**src/rtl/bus_dev_port.sv**
```systemverilog
// Device-side bus endpoint: host TX FIFO toward the bus, bus RX FIFO toward the host.
// Optional destination filtering on deliveries when BUS_DEV_FILTER_EN is defined.

module bus_dev_fifo #(
    parameter int unsigned W     = 16,
    parameter int unsigned DEPTH = 8
) (
    input  logic         clk,
    input  logic         reset,
    input  logic         wr,
    input  logic [W-1:0] wdata,
    input  logic         rd,
    output logic [W-1:0] rdata,
    output logic         full,
    output logic         nempty
);
    localparam int unsigned AW = $clog2(DEPTH);

    logic [W-1:0]  mem_q [DEPTH];
    logic [W-1:0]  mem_d [DEPTH];
    logic [AW-1:0] wptr_q, wptr_d;
    logic [AW-1:0] rptr_q, rptr_d;
    logic [AW:0]   cnt_q, cnt_d;
    logic          enq, deq;

    assign full   = (cnt_q == (AW+1)'(DEPTH));
    assign nempty = (cnt_q != '0);
    assign rdata  = mem_q[rptr_q];
    assign enq    = wr && !full;
    assign deq    = rd && nempty;

    always_comb begin
        mem_d  = mem_q;
        wptr_d = wptr_q;
        rptr_d = rptr_q;
        cnt_d  = cnt_q;
        if (enq) begin
            mem_d[wptr_q] = wdata;
            wptr_d        = wptr_q + AW'(1);
        end
        if (deq) begin
            rptr_d = rptr_q + AW'(1);
        end
        case ({enq, deq})
            2'b10:   cnt_d = cnt_q + (AW+1)'(1);
            2'b01:   cnt_d = cnt_q - (AW+1)'(1);
            default: cnt_d = cnt_q;
        endcase
    end

    // Storage is cleared on reset so the show-ahead head reads 0 afterwards.
    always_ff @(posedge clk) begin
        if (reset) begin
            for (int unsigned i = 0; i < DEPTH; i++) begin
                mem_q[i] <= '0;
            end
            wptr_q <= '0;
            rptr_q <= '0;
            cnt_q  <= '0;
        end else begin
            mem_q  <= mem_d;
            wptr_q <= wptr_d;
            rptr_q <= rptr_d;
            cnt_q  <= cnt_d;
        end
    end
endmodule

module bus_dev_port #(
    parameter int unsigned pckg_sz   = 16,
    parameter int unsigned depth     = 8,
    parameter logic [7:0]  id        = 8'd0,
    parameter logic [7:0]  broadcast = 8'hFF
) (
    input  logic               clk,
    input  logic               reset,
    output logic               pndng,
    output logic [pckg_sz-1:0] D_pop,
    input  logic               pop,
    input  logic               push,
    input  logic [pckg_sz-1:0] D_push,
    input  logic               tx_wr,
    input  logic [pckg_sz-1:0] tx_data,
    output logic               tx_full,
    output logic               rx_vld,
    output logic [pckg_sz-1:0] rx_data,
    input  logic               rx_rd,
    output logic [7:0]         drop_cnt,
    output logic [1:0]         err
);
`ifdef BUS_DEV_FILTER_EN
    localparam bit FILTER_EN = 1'b1;
`else
    localparam bit FILTER_EN = 1'b0;
`endif

    logic       rx_full;
    logic       dest_hit, accept, rx_wr, drop;
    logic [7:0] drop_cnt_q, drop_cnt_d;
    logic [1:0] err_q, err_d;

    assign dest_hit = (D_push[pckg_sz-1 -: 8] == id) || (D_push[pckg_sz-1 -: 8] == broadcast);
    assign accept   = FILTER_EN ? dest_hit : 1'b1;
    assign rx_wr    = push && accept;
    assign drop     = push && (!accept || rx_full);

    bus_dev_fifo #(.W(pckg_sz), .DEPTH(depth)) u_tx (
        .clk    (clk),
        .reset  (reset),
        .wr     (tx_wr),
        .wdata  (tx_data),
        .rd     (pop),
        .rdata  (D_pop),
        .full   (tx_full),
        .nempty (pndng)
    );

    bus_dev_fifo #(.W(pckg_sz), .DEPTH(depth)) u_rx (
        .clk    (clk),
        .reset  (reset),
        .wr     (rx_wr),
        .wdata  (D_push),
        .rd     (rx_rd),
        .rdata  (rx_data),
        .full   (rx_full),
        .nempty (rx_vld)
    );

    always_comb begin
        drop_cnt_d = drop_cnt_q;
        err_d      = err_q;
        if (drop && (drop_cnt_q != 8'hFF)) begin
            drop_cnt_d = drop_cnt_q + 8'd1;
        end
        if (pop && !pndng) begin
            err_d[0] = 1'b1;
        end
        if (tx_wr && tx_full) begin
            err_d[1] = 1'b1;
        end
    end

    always_ff @(posedge clk) begin
        if (reset) begin
            drop_cnt_q <= '0;
            err_q      <= '0;
        end else begin
            drop_cnt_q <= drop_cnt_d;
            err_q      <= err_d;
        end
    end

    assign drop_cnt = drop_cnt_q;
    assign err      = err_q;
endmodule
```
**config.mk**
```make
export PLATFORM = asap7
export DESIGN_NAME = bus_dev_port
export DESIGN_NICKNAME = d
export VERILOG_FILES = /design/src/rtl/bus_dev_port.sv
export SDC_FILE = /design/constraint.sdc
export NUM_CORES = 1
export LEC_CHECK = 0
export ABC_AREA = 1
export BUFFER_PORTS_ARGS = -buffer_cell BUFx2_ASAP7_75t_R
export CAP_MARGIN = 20
export CORE_MARGIN = 2
export CORE_UTILIZATION = 52
export CORNER = BC
export CTS_CLUSTER_DIAMETER = 15
export DETAILED_ROUTE_END_ITERATION = 12
export GPL_ROUTABILITY_DRIVEN = 0
export PLACE_DENSITY_LB_ADDON = 0.05
export SLEW_MARGIN = 40
export SYNTH_ARGS = -nofsm -noshare
export SYNTH_HDL_FRONTEND = slang
export SYNTH_SLANG_ARGS = --single-unit
```
**constraint.sdc**
```tcl
# times in ps, capacitances in fF
create_clock -name clk -period 352 [get_ports clk]
set_clock_uncertainty 20 [all_clocks]
set_input_delay 17.6 -clock clk [delete_from_list [all_inputs] [get_ports clk]]
set_output_delay 17.6 -clock clk [all_outputs]
set_load 10 [all_outputs]
```
==> metrics.txt, run 1 <==
Nets 1975; Synth Cell Area 220.3 sq um; Clock Sinks 286; Pre-antenna DRT Iters 4; Avg WL per Cell 2.249 microns; max-cap violation count 0; VDD IR max 6.273 mV; ranking of synthesized cells by area DFFHQNx1 (38%), OAI21x1 (13%), AOI21x1 (7.8%); Synth warnings 1; largest net degree at the start of global routing 61; setup TNS 0 ps; Antenna diodes 0; filler instances 2320; Setup WS post-layout 15.26 ps; die extent in x 24.58 microns; number of global-route vias before repair 14380; boundary pin count 83; Critical Path Fanout Max 28; Starting Density 0.5301; Static Leak 144.7 nW; min-delay src reset; total core area 415.5 sq um; syn_nets 1727; Synth cell types 31; Critical Path Max Stage Delay 63 ps; internal power 0.002412 W; Yosys reg bits 286; Worst-path clk slew 11 ps; die area 604.3 sq um; worst setup path start u_rx.rptr_q[0]$_SDFFE_PP0P_; clock root cell BUFx4; syn_area_per_cell 0.1306 sq um; fraction of layout cells with a size suffix above 1 0.3115; post-synth top area cell DFFHQNx1; commonest cells in the netlist DFFHQNx1 (286), OAI21x1 (252), INVx1 (190); Tmin final 336.7 ps; first-pass GRT wire length 7.540 mm; final hold vios 0; worst skew pair latency 72 ps; register area 83.41 sq um; gr usage total 0.09412; combinational group share of total power 0.354; I/O Buffers 82; dpl ws 80.86 ps; H-tree levels 2; crit path DAT 299 ps; crit end category output pin; outcome finished clean; area of the multi-input gates 115.8 sq um; clk buf depth 3; RSZ-0062 raised after global routing no; CP Data Required Time 314 ps; TritonCTS buffer count 36; Pins Over Slew Limit 0; gr ovfl total 0; part of the power in the clock network 0.279; Seq/Total Area, Yosys 0.3786; row count 75; Final Cycle Share 0.9566; Layout area overhead 12.99%; Worst R2R Start u_rx.cnt_q[0]$_SDFFE_PP0P_; worst relative slew slack 0.3856; Psw 0.001356 W; Yosys top cell area share 0.3786; CP Class flop to output pin; register share of total power 0.367; Post-DRT Antenna Nets 0; number of remaining DRC errors 0; most common cell in the netlist DFFHQNx1; fmax 2970 MHz; worst-margin pin slew 196.6 ps; ys async rst share 0; crit-path cells NOR2x1 > BUFx3 > AO221x1 > INVx1 > AOI22x1 > BUFx2; CP Launch Type flop; initial DRC count 239; Switching Share 0.3598; via count 15330; drt total wl 4.740 mm; routed vias/inst 7.271; die height 24.58 microns; CTS tree built; Setup violations, final 0; post-DP HPWL 2.969 mm; Gate Count Post-Synth 1687; Top FF cell, synth DFFHQNx1; worst min-delay path class input port to flop; Power Dens Cells 15140 nW/um^2; Slowest-stage cell, CP DFFHQNx1
[per-stage QoR]
stage          instance area (sq um)  hold WS [ps]  std cells  total power [W]    util
5_1_grt                        248.9        0.1299       2108         0.003878  0.5990
3_3_place_gp                   222.8         15.78       1809         0.002692  0.5362
2_1_floorplan                  220.3         13.73       1687         0.002502       -
6_report                       248.9         3.235       2108         0.003768  0.5990
4_1_cts                        248.9        0.3091       2108         0.003786  0.5989
3_5_place_dp                   222.8         16.14       1809         0.002696  0.5362
[kinds of logic after synthesis]
group                    count (synthesis)  share of synthesized area
adder cells (fa/ha/maj)                  2                   0.001853
AO/OA/AOI/OAI                          654                     0.3497
AND/OR/NAND/NOR                        389                     0.1685
XOR/XNOR                                 8                   0.005824
flip-flops                             286                     0.3786
buffers and inverters                  348                    0.09557
[power by group through the flow]
stage	Clock (W)	Combinational (W)	Sequential, W
floorplan	0	0.00110	0.00141
global placement	0	0.00127	0.00142
detailed placement	0	0.00128	0.00142
CTS	0.00106	0.00134	0.00138
global route	0.00111	0.00139	0.00139
finish	0.00105	0.00133	0.00138
[cell type report]
cell class | instances | area share
multi-input combinational | 1053 | 0.4654
sequential | 286 | 0.3351
timing repair buffer | 365 | 0.1126
clock buffer | 59 | 0.03439
inverter | 193 | 0.03421
tap | 150 | 0.01757
clock inverter | 2 | 0.0007029
[final timing paths]
kind / endpoint / slack, ps / cells past startpoint
hold / removal: u_rx.cnt_q[2]$_SDFFE_PP0P_ / 3 / 6
hold reg to reg: u_rx.mem_q[99]$_SDFFE_PP0P_ / 16 / 1
setup reg to reg: u_rx.mem_q[45]$_SDFFE_PP0P_ / 64 / 10
setup / recovery: rx_data[14] / 15 / 6
[placed cells by master, fill, tap and decap left out, types with 23 or more instances in the layout]
master      n
NOR2x1    161
DFFHQNx1  285
AOI221x1   38
AND2x2    139
OA21x2     25
AO21x1    133
OAI21x1   252
AOI22x1    30
NAND3x1    36
BUFx2     328
INVx1     189
AO221x1    23
BUFx8      32
NAND2x1    36
BUFx3      32
AOI21x1   147
[timing repair]
item                                    CTS  global route
gates resized for setup                   0             1
setup buffers                             0             0
endpoints found under the setup margin    0             2
hold endpoints to repair                286             0
hold buffers                            238             0
[worst max-delay path, delay by kind of cell (launching register included)]
kind            cells  cell delay, ps
buf+inv             3              76
simple gates        1              33
compound gates      2              39
flops               1              63
[flip-flops by register name (all words and copies together), names as in the netlist, 3 cells and up]
signal	count
u_rx.mem_q	128
u_tx.mem_q	128
drop_cnt	8
u_rx.cnt_q	4
u_tx.cnt_q	4
u_rx.rptr_q	3
u_rx.wptr_q	3
u_tx.rptr_q	3
u_tx.wptr_q	3
[routing by layer]
metal,part of all wire,wire (microns),GRT usage
M2,0.39,1870,0.2113
M3,0.51,2397,0.2012
M4,0.069,325,0.01926
M5,0.031,146,0.02255
M6,0,0,0
M7,0,0,0
(Power assumes the default switching activity.)
==> inputs of run 2 (changes only) <==
--- a/config.mk
+++ b/config.mk
@@ -8,8 +8,10 @@
 export ABC_AREA = 1
 export BUFFER_PORTS_ARGS = -buffer_cell BUFx2_ASAP7_75t_R
 export CAP_MARGIN = 20
+export CELL_PAD_IN_SITES_DETAIL_PLACEMENT = 2
+export CELL_PAD_IN_SITES_GLOBAL_PLACEMENT = 2
 export CORE_MARGIN = 2
-export CORE_UTILIZATION = 52
+export CORE_UTILIZATION = 45
 export CORNER = BC
 export CTS_CLUSTER_DIAMETER = 15
 export DETAILED_ROUTE_END_ITERATION = 12
==> run 2 against run 1 <==
  * Fmax grew 1.8%
  * Non-clock buffer count shrank 28
  * Die area grew 13%
  * Largest cell class unchanged
  * Highest routed layer unchanged
==> metrics.txt, run 2 (synthesized netlist as in run 1, its figures left out) <==
drt total wl 5.315 mm; R2R Path End u_tx.mem_q[114]$_SDFFE_PP0P_; crit path DAT 293 ps; Buf/Inv on CP 4; clk buf depth 3; Slowest-stage cell, CP DFFHQNx1; die extent in x 26.13 microns; boundary pin count 83; worst r2r path cells 10; CTS tree built; die area 682.5 sq um; Critical Path Fanout Max 14; Critical Path Max Stage Delay 63 ps; Hold Crit Depth 7; setup TNS 0 ps; largest net degree at the start of global routing 61; worst-margin pin slew 167.6 ps; crit end category output pin; Pins Over Slew Limit 0; Final Cycle Share 0.9397; outcome finished clean; TritonCTS buffer count 17; gr ovfl total 0; RSZ-0062 raised after global routing no; worst min-delay path class input port to flop; Worst Hold End u_rx.cnt_q[2]$_SDFFE_PP0P_; fraction of layout cells with a size suffix above 1 0.2906; VDD IR max 8.823 mV; post-DP HPWL 3.272 mm; Post-DRT Antenna Nets 0; Nets 1928; clock root cell BUFx8; placed insts 1820; most frequent cells in the layout BUFx2 (297), DFFHQNx1 (286), OAI21x1 (252), INVx1 (188), NOR2x1 (158); row count 81; Psw 0.001345 W; initial DRC count 244; fmax 3023 MHz; Crit path top cell by count INVx1; Worst-path clk slew 14 ps; number of global-route vias before repair 15210; internal power 0.002311 W; worst hold margin 5.811 ps; H-tree levels 1; Setup violations, final 0; routed vias/inst 7.443; max-cap violation count 0; min-delay src rx_rd; Static Leak 143.9 nW; first-pass GRT wire length 8.276 mm; Antenna diodes 0; combinational group share of total power 0.367; gr usage total 0.09355; Power Dens Cells 14880 nW/um^2; final hold vios 0; register share of total power 0.377; Avg WL per Cell 2.583 microns; Layout area overhead 11.58%; register-to-register setup slack 54 ps; Clock Sinks 286; cell family with most CP delay buffers and inverters; Worst R2R Start u_tx.cnt_q[2]$_SDFFE_PP0P_; CP Class flop to output pin; Starting Density 0.4572; number of remaining DRC errors 0; filler instances 3201; Pre-antenna DRT Iters 4; CP Data Required Time 314 ps; part of the power in the clock network 0.256; I/O Buffers 82; worst setup path start u_tx.rptr_q[0]$_SDFFE_PP0P_; CP Launch Type flop; Post-CTS Setup Bufs 0; most common cell after layout, fill and taps aside BUFx2; crit-path cells INVx1 > NOR2x2 > BUFx3 > AO221x1 > INVx1 > AOI22x1 > BUFx2; via count 15320; Switching Share 0.3678; die height 26.13 microns; total core area 481.8 sq um; Non-Filler Instances 2058; Tmin final 330.8 ps; worst relative slew slack 0.4762; worst skew pair latency 64 ps
run 2: cell types whose count changed in the layout (fill, tap and decap cells not counted), moves of 3 or more:
cell,delta
BUFx16f,+14
BUFx2,-31
NOR2x2,+3
BUFx3,-4
NOR2x1,-3
BUFx4,-5
BUFx24,+3
BUFx8,-29
BUFx4f,-9
run 2: cell type report:
| class | count | area [sq um] | area share |
|---|---|---|---|
| clock buffers | 26 | 6.328 | 0.02574 |
| flip-flops and latches | 286 | 83.40 | 0.3393 |
| well taps | 162 | 4.724 | 0.01922 |
| repair buffers | 337 | 26.73 | 0.1087 |
| inverters | 193 | 8.529 | 0.03470 |
| clock inverters | 1 | 0.07290 | 0.0002966 |
| multi-input cells | 1053 | 116.0 | 0.4720 |
run 2: timing repair:
action | in CTS | in global routing
endpoints found under the hold margin | 286 | 0
setup endpoints to repair | 0 | 11
gates resized for setup | 0 | 3
hold buffers | 211 | 0
run 2: power groups by stage:
| stage | registers, W | clock network, W | logic, W |
|---|---|---|---|
| 2_1_floorplan | 0.00141 | 0 | 0.00110 |
| 3_3_place_gp | 0.00142 | 0 | 0.00128 |
| 3_5_place_dp | 0.00142 | 0 | 0.00129 |
| 4_1_cts | 0.00138 | 0.000949 | 0.00134 |
| 5_1_grt | 0.00138 | 0.000980 | 0.00140 |
| 6_report | 0.00138 | 0.000936 | 0.00134 |
run 2: through the flow:
stage / power [W] / util / instance area [sq um] / worst slack [ps]
4_1_cts: 0.003671 / 0.5097 / 245.6 / 3.389
3_5_place_dp: 0.002703 / 0.4645 / 223.8 / 69.87
6_report: 0.003656 / 0.5101 / 245.8 / 21.22
2_1_floorplan: 0.002502 / - / 220.3 / 127.0
5_1_grt: 0.003759 / 0.5101 / 245.8 / 6.801
3_3_place_gp: 0.002695 / 0.4645 / 223.8 / 75.86
run 2: worst max path at each step:
stage	to	slack, ps	cells after the start
floorplan	u_tx.cnt_q[2]$_SDFFE_PP0P_	127	8
global placement	rx_data[15]	76	7
detailed placement	u_tx.mem_q[117]$_SDFFE_PP0P_	70	8
CTS	rx_data[15]	3	7
global route	D_pop[2]	7	7
finish	D_pop[2]	21	7
run 2: routing by layer:
layer  part of all wire  vias up  GRT usage  routed length, microns
M7                    0        -          0                       0
M6                    0        0          0                       0
M5                0.018        0    0.01109                      96
M4                0.048       78    0.01494                     253
M3                 0.54      412     0.2207                    2885
M2                 0.39     8851     0.1998                    2079
M1                    -     5977          -                       -
run 2: tightest hold or removal path, delay by kind of cell:
family                 cells  cell delay (ps)
AND/OR/NAND/NOR            1                8
XOR/XNOR                   1               24
buffers and inverters      3               36
AO/OA/AOI/OAI              2               17
==> inputs of run 3 (changes only) <==
--- a/config.mk
+++ b/config.mk
@@ -8,11 +8,12 @@
 export ABC_AREA = 1
 export BUFFER_PORTS_ARGS = -buffer_cell BUFx2_ASAP7_75t_R
 export CAP_MARGIN = 20
-export CELL_PAD_IN_SITES_DETAIL_PLACEMENT = 2
-export CELL_PAD_IN_SITES_GLOBAL_PLACEMENT = 2
+export CELL_PAD_IN_SITES_DETAIL_PLACEMENT = 0
+export CELL_PAD_IN_SITES_GLOBAL_PLACEMENT = 1
 export CORE_MARGIN = 2
-export CORE_UTILIZATION = 45
+export CORE_UTILIZATION = 52
 export CORNER = BC
+export CTS_BUF_LIST = BUFx8_ASAP7_75t_R
 export CTS_CLUSTER_DIAMETER = 15
 export DETAILED_ROUTE_END_ITERATION = 12
 export GPL_ROUTABILITY_DRIVEN = 0
==> run 3 against run 2 <==
  * Wire length fell by 13%
  * Largest cell class unchanged
  * Sequential share of layout area shrank 0.32 points
  * Critical path depth rose by 1
  * Final cell count increased by 1.3%
  * Power is 4.4% higher
  * Die area down 11%
  * Setup slack better by 0.32 ps
==> metrics.txt, run 3 (synthesized netlist as in run 1, its figures left out) <==
CP Data Required Time 314 ps; register share of total power 0.360; H-tree levels 2; area of the multi-input gates 115.8 sq um; M3 WL post-DR 2.398 mm; Pre-antenna DRT Iters 4; combinational group share of total power 0.349; total core area 415.5 sq um; worst setup path start u_tx.rptr_q[0]$_SDFFE_PP0P_; CTS resizes 0; Critical Path Max Stage Delay 42 ps; routed wl M4 315 microns; R2R Path End u_tx.mem_q[75]$_SDFFE_PP0P_; Setup violations, final 0; number of remaining DRC errors 0; worst-margin pin slew 149.6 ps; Routed M2 length 1.802 mm; final core occ 0.5971; Clock Sinks 286; Avg WL per Cell 2.218 microns; Switching Share 0.3539; most common cell after layout, fill and taps aside BUFx2; worst relative slew slack 0.5326; outcome finished clean; worst r2r path cells 10; crit path DAT 293 ps; CP Class flop to output pin; setup TNS 0 ps; Slowest-stage cell, CP BUFx3; gr ovfl total 0; initial DRC count 240; Worst R2R Start u_tx.cnt_q[2]$_SDFFE_PP0P_; worst skew pair latency 63 ps; Starting Density 0.5301; CP Launch Type flop; crit end category output pin; Critical Path Fanout Max 22; TritonCTS buffer count 36; crit path to D_pop[5]; Tmin final 330.5 ps; register area 83.40 sq um; die extent in x 24.58 microns; Post-DRT Antenna Nets 0; part of the power in the clock network 0.292; boundary pin count 83; drt total wl 4.624 mm; post-DP HPWL 2.856 mm; Power Dens Cells 15380 nW/um^2; I/O Buffers 82; Nets 1951; internal power 0.002465 W; Post-CTS Setup Bufs 0; RSZ-0062 raised after global routing no; worst min-delay path class input port to flop; CTS tree built; register-to-register setup slack 58 ps; Pins Over Slew Limit 0; fmax 3026 MHz; CTS hold repair buffers 209; filler instances 2264; most frequent cells in the layout BUFx2 (292), DFFHQNx1 (286), OAI21x1 (252), INVx1 (192), NOR2x1 (161); Final Cycle Share 0.9388; largest net degree at the start of global routing 61; first-pass GRT wire length 7.406 mm; via count 15090; VDD IR max 5.688 mV; Layout area overhead 12.63%; gr usage total 0.09224; Antenna diodes 0; number of global-route vias before repair 14260; clock root cell BUFx8; Static Leak 145.0 nW; routed vias/inst 7.239; final hold vios 0; clk buf depth 3; Power Total 0.003816 W; crit-path cells BUFx3 > INVx1 > NOR2x1 > BUFx3 > AO221x1 > INVx1 > AOI22x1 > BUFx2; die area 604.3 sq um; Psw 0.001350 W; fraction of layout cells with a size suffix above 1 0.3013; row count 75; max-cap violation count 0; Worst-path clk slew 12 ps; die height 24.58 microns; dpl ws 75.15 ps; Setup WS post-layout 21.53 ps
run 3: changes by cell type in the layout (fill, tap and decap cells not counted), sizes merged:
cell,change
BUF,+28
INV,+11
run 3: worst min path at each step:
stage	slack (ps)	cells past startpoint	start	to
after floorplan	14	2	tx_wr	err[1]$_SDFFE_PP0P_
after global placement	16	1	u_rx.mem_q[100]$_SDFFE_PP0P_	u_rx.mem_q[100]$_SDFFE_PP0P_
after detailed placement	16	1	u_rx.mem_q[8]$_SDFFE_PP0P_	u_rx.mem_q[8]$_SDFFE_PP0P_
after CTS	0.3	6	reset	u_tx.cnt_q[2]$_SDFFE_PP0P_
after global routing	4	7	pop	u_tx.cnt_q[3]$_SDFFE_PP0P_
final	5	7	tx_wr	u_tx.cnt_q[2]$_SDFFE_PP0P_
run 3: worst max-delay path: cells and delay by family (launching register included):
family,cells,cell delay (ps)
buffers and inverters,5,118
DFF,1,34
and+or+nand+nor,1,29
AOI/OAI and AO/OA,2,39
run 3: per-stage QoR:
step / area (sq um) / hold slack [ps] / instances
2_1_floorplan: 220.3 / 13.73 / 1687
3_3_place_gp: 223.4 / 15.85 / 1813
3_5_place_dp: 223.4 / 16.15 / 1813
4_1_cts: 248.1 / 0.3216 / 2084
5_1_grt: 248.1 / 4.249 / 2085
6_report: 248.1 / 5.302 / 2085
run 3: power groups by stage:
stage               sequential, W  clock [W]  combinational [W]
global placement          0.00141          0            0.00128
floorplan                 0.00141          0            0.00110
detailed placement        0.00141          0            0.00128
CTS                       0.00137    0.00112            0.00134
finish                    0.00137    0.00111            0.00133
global route              0.00138    0.00116            0.00139
run 3: layout make-up:
cell class / instances / area share
multi-input cells: 1053 / 0.4669
clock inverters: 12 / 0.002703
inverters: 193 / 0.03438
well taps: 150 / 0.01763
repair buffers: 341 / 0.1071
clock buffers: 50 / 0.03526
flip-flops and latches: 286 / 0.3361
run 3: metal layers:
layer	GRT usage	part of all wire
M7	0	0
M6	0	0
M5	0.01949	0.023
M4	0.02033	0.068
M3	0.2003	0.52
M2	0.2042	0.39
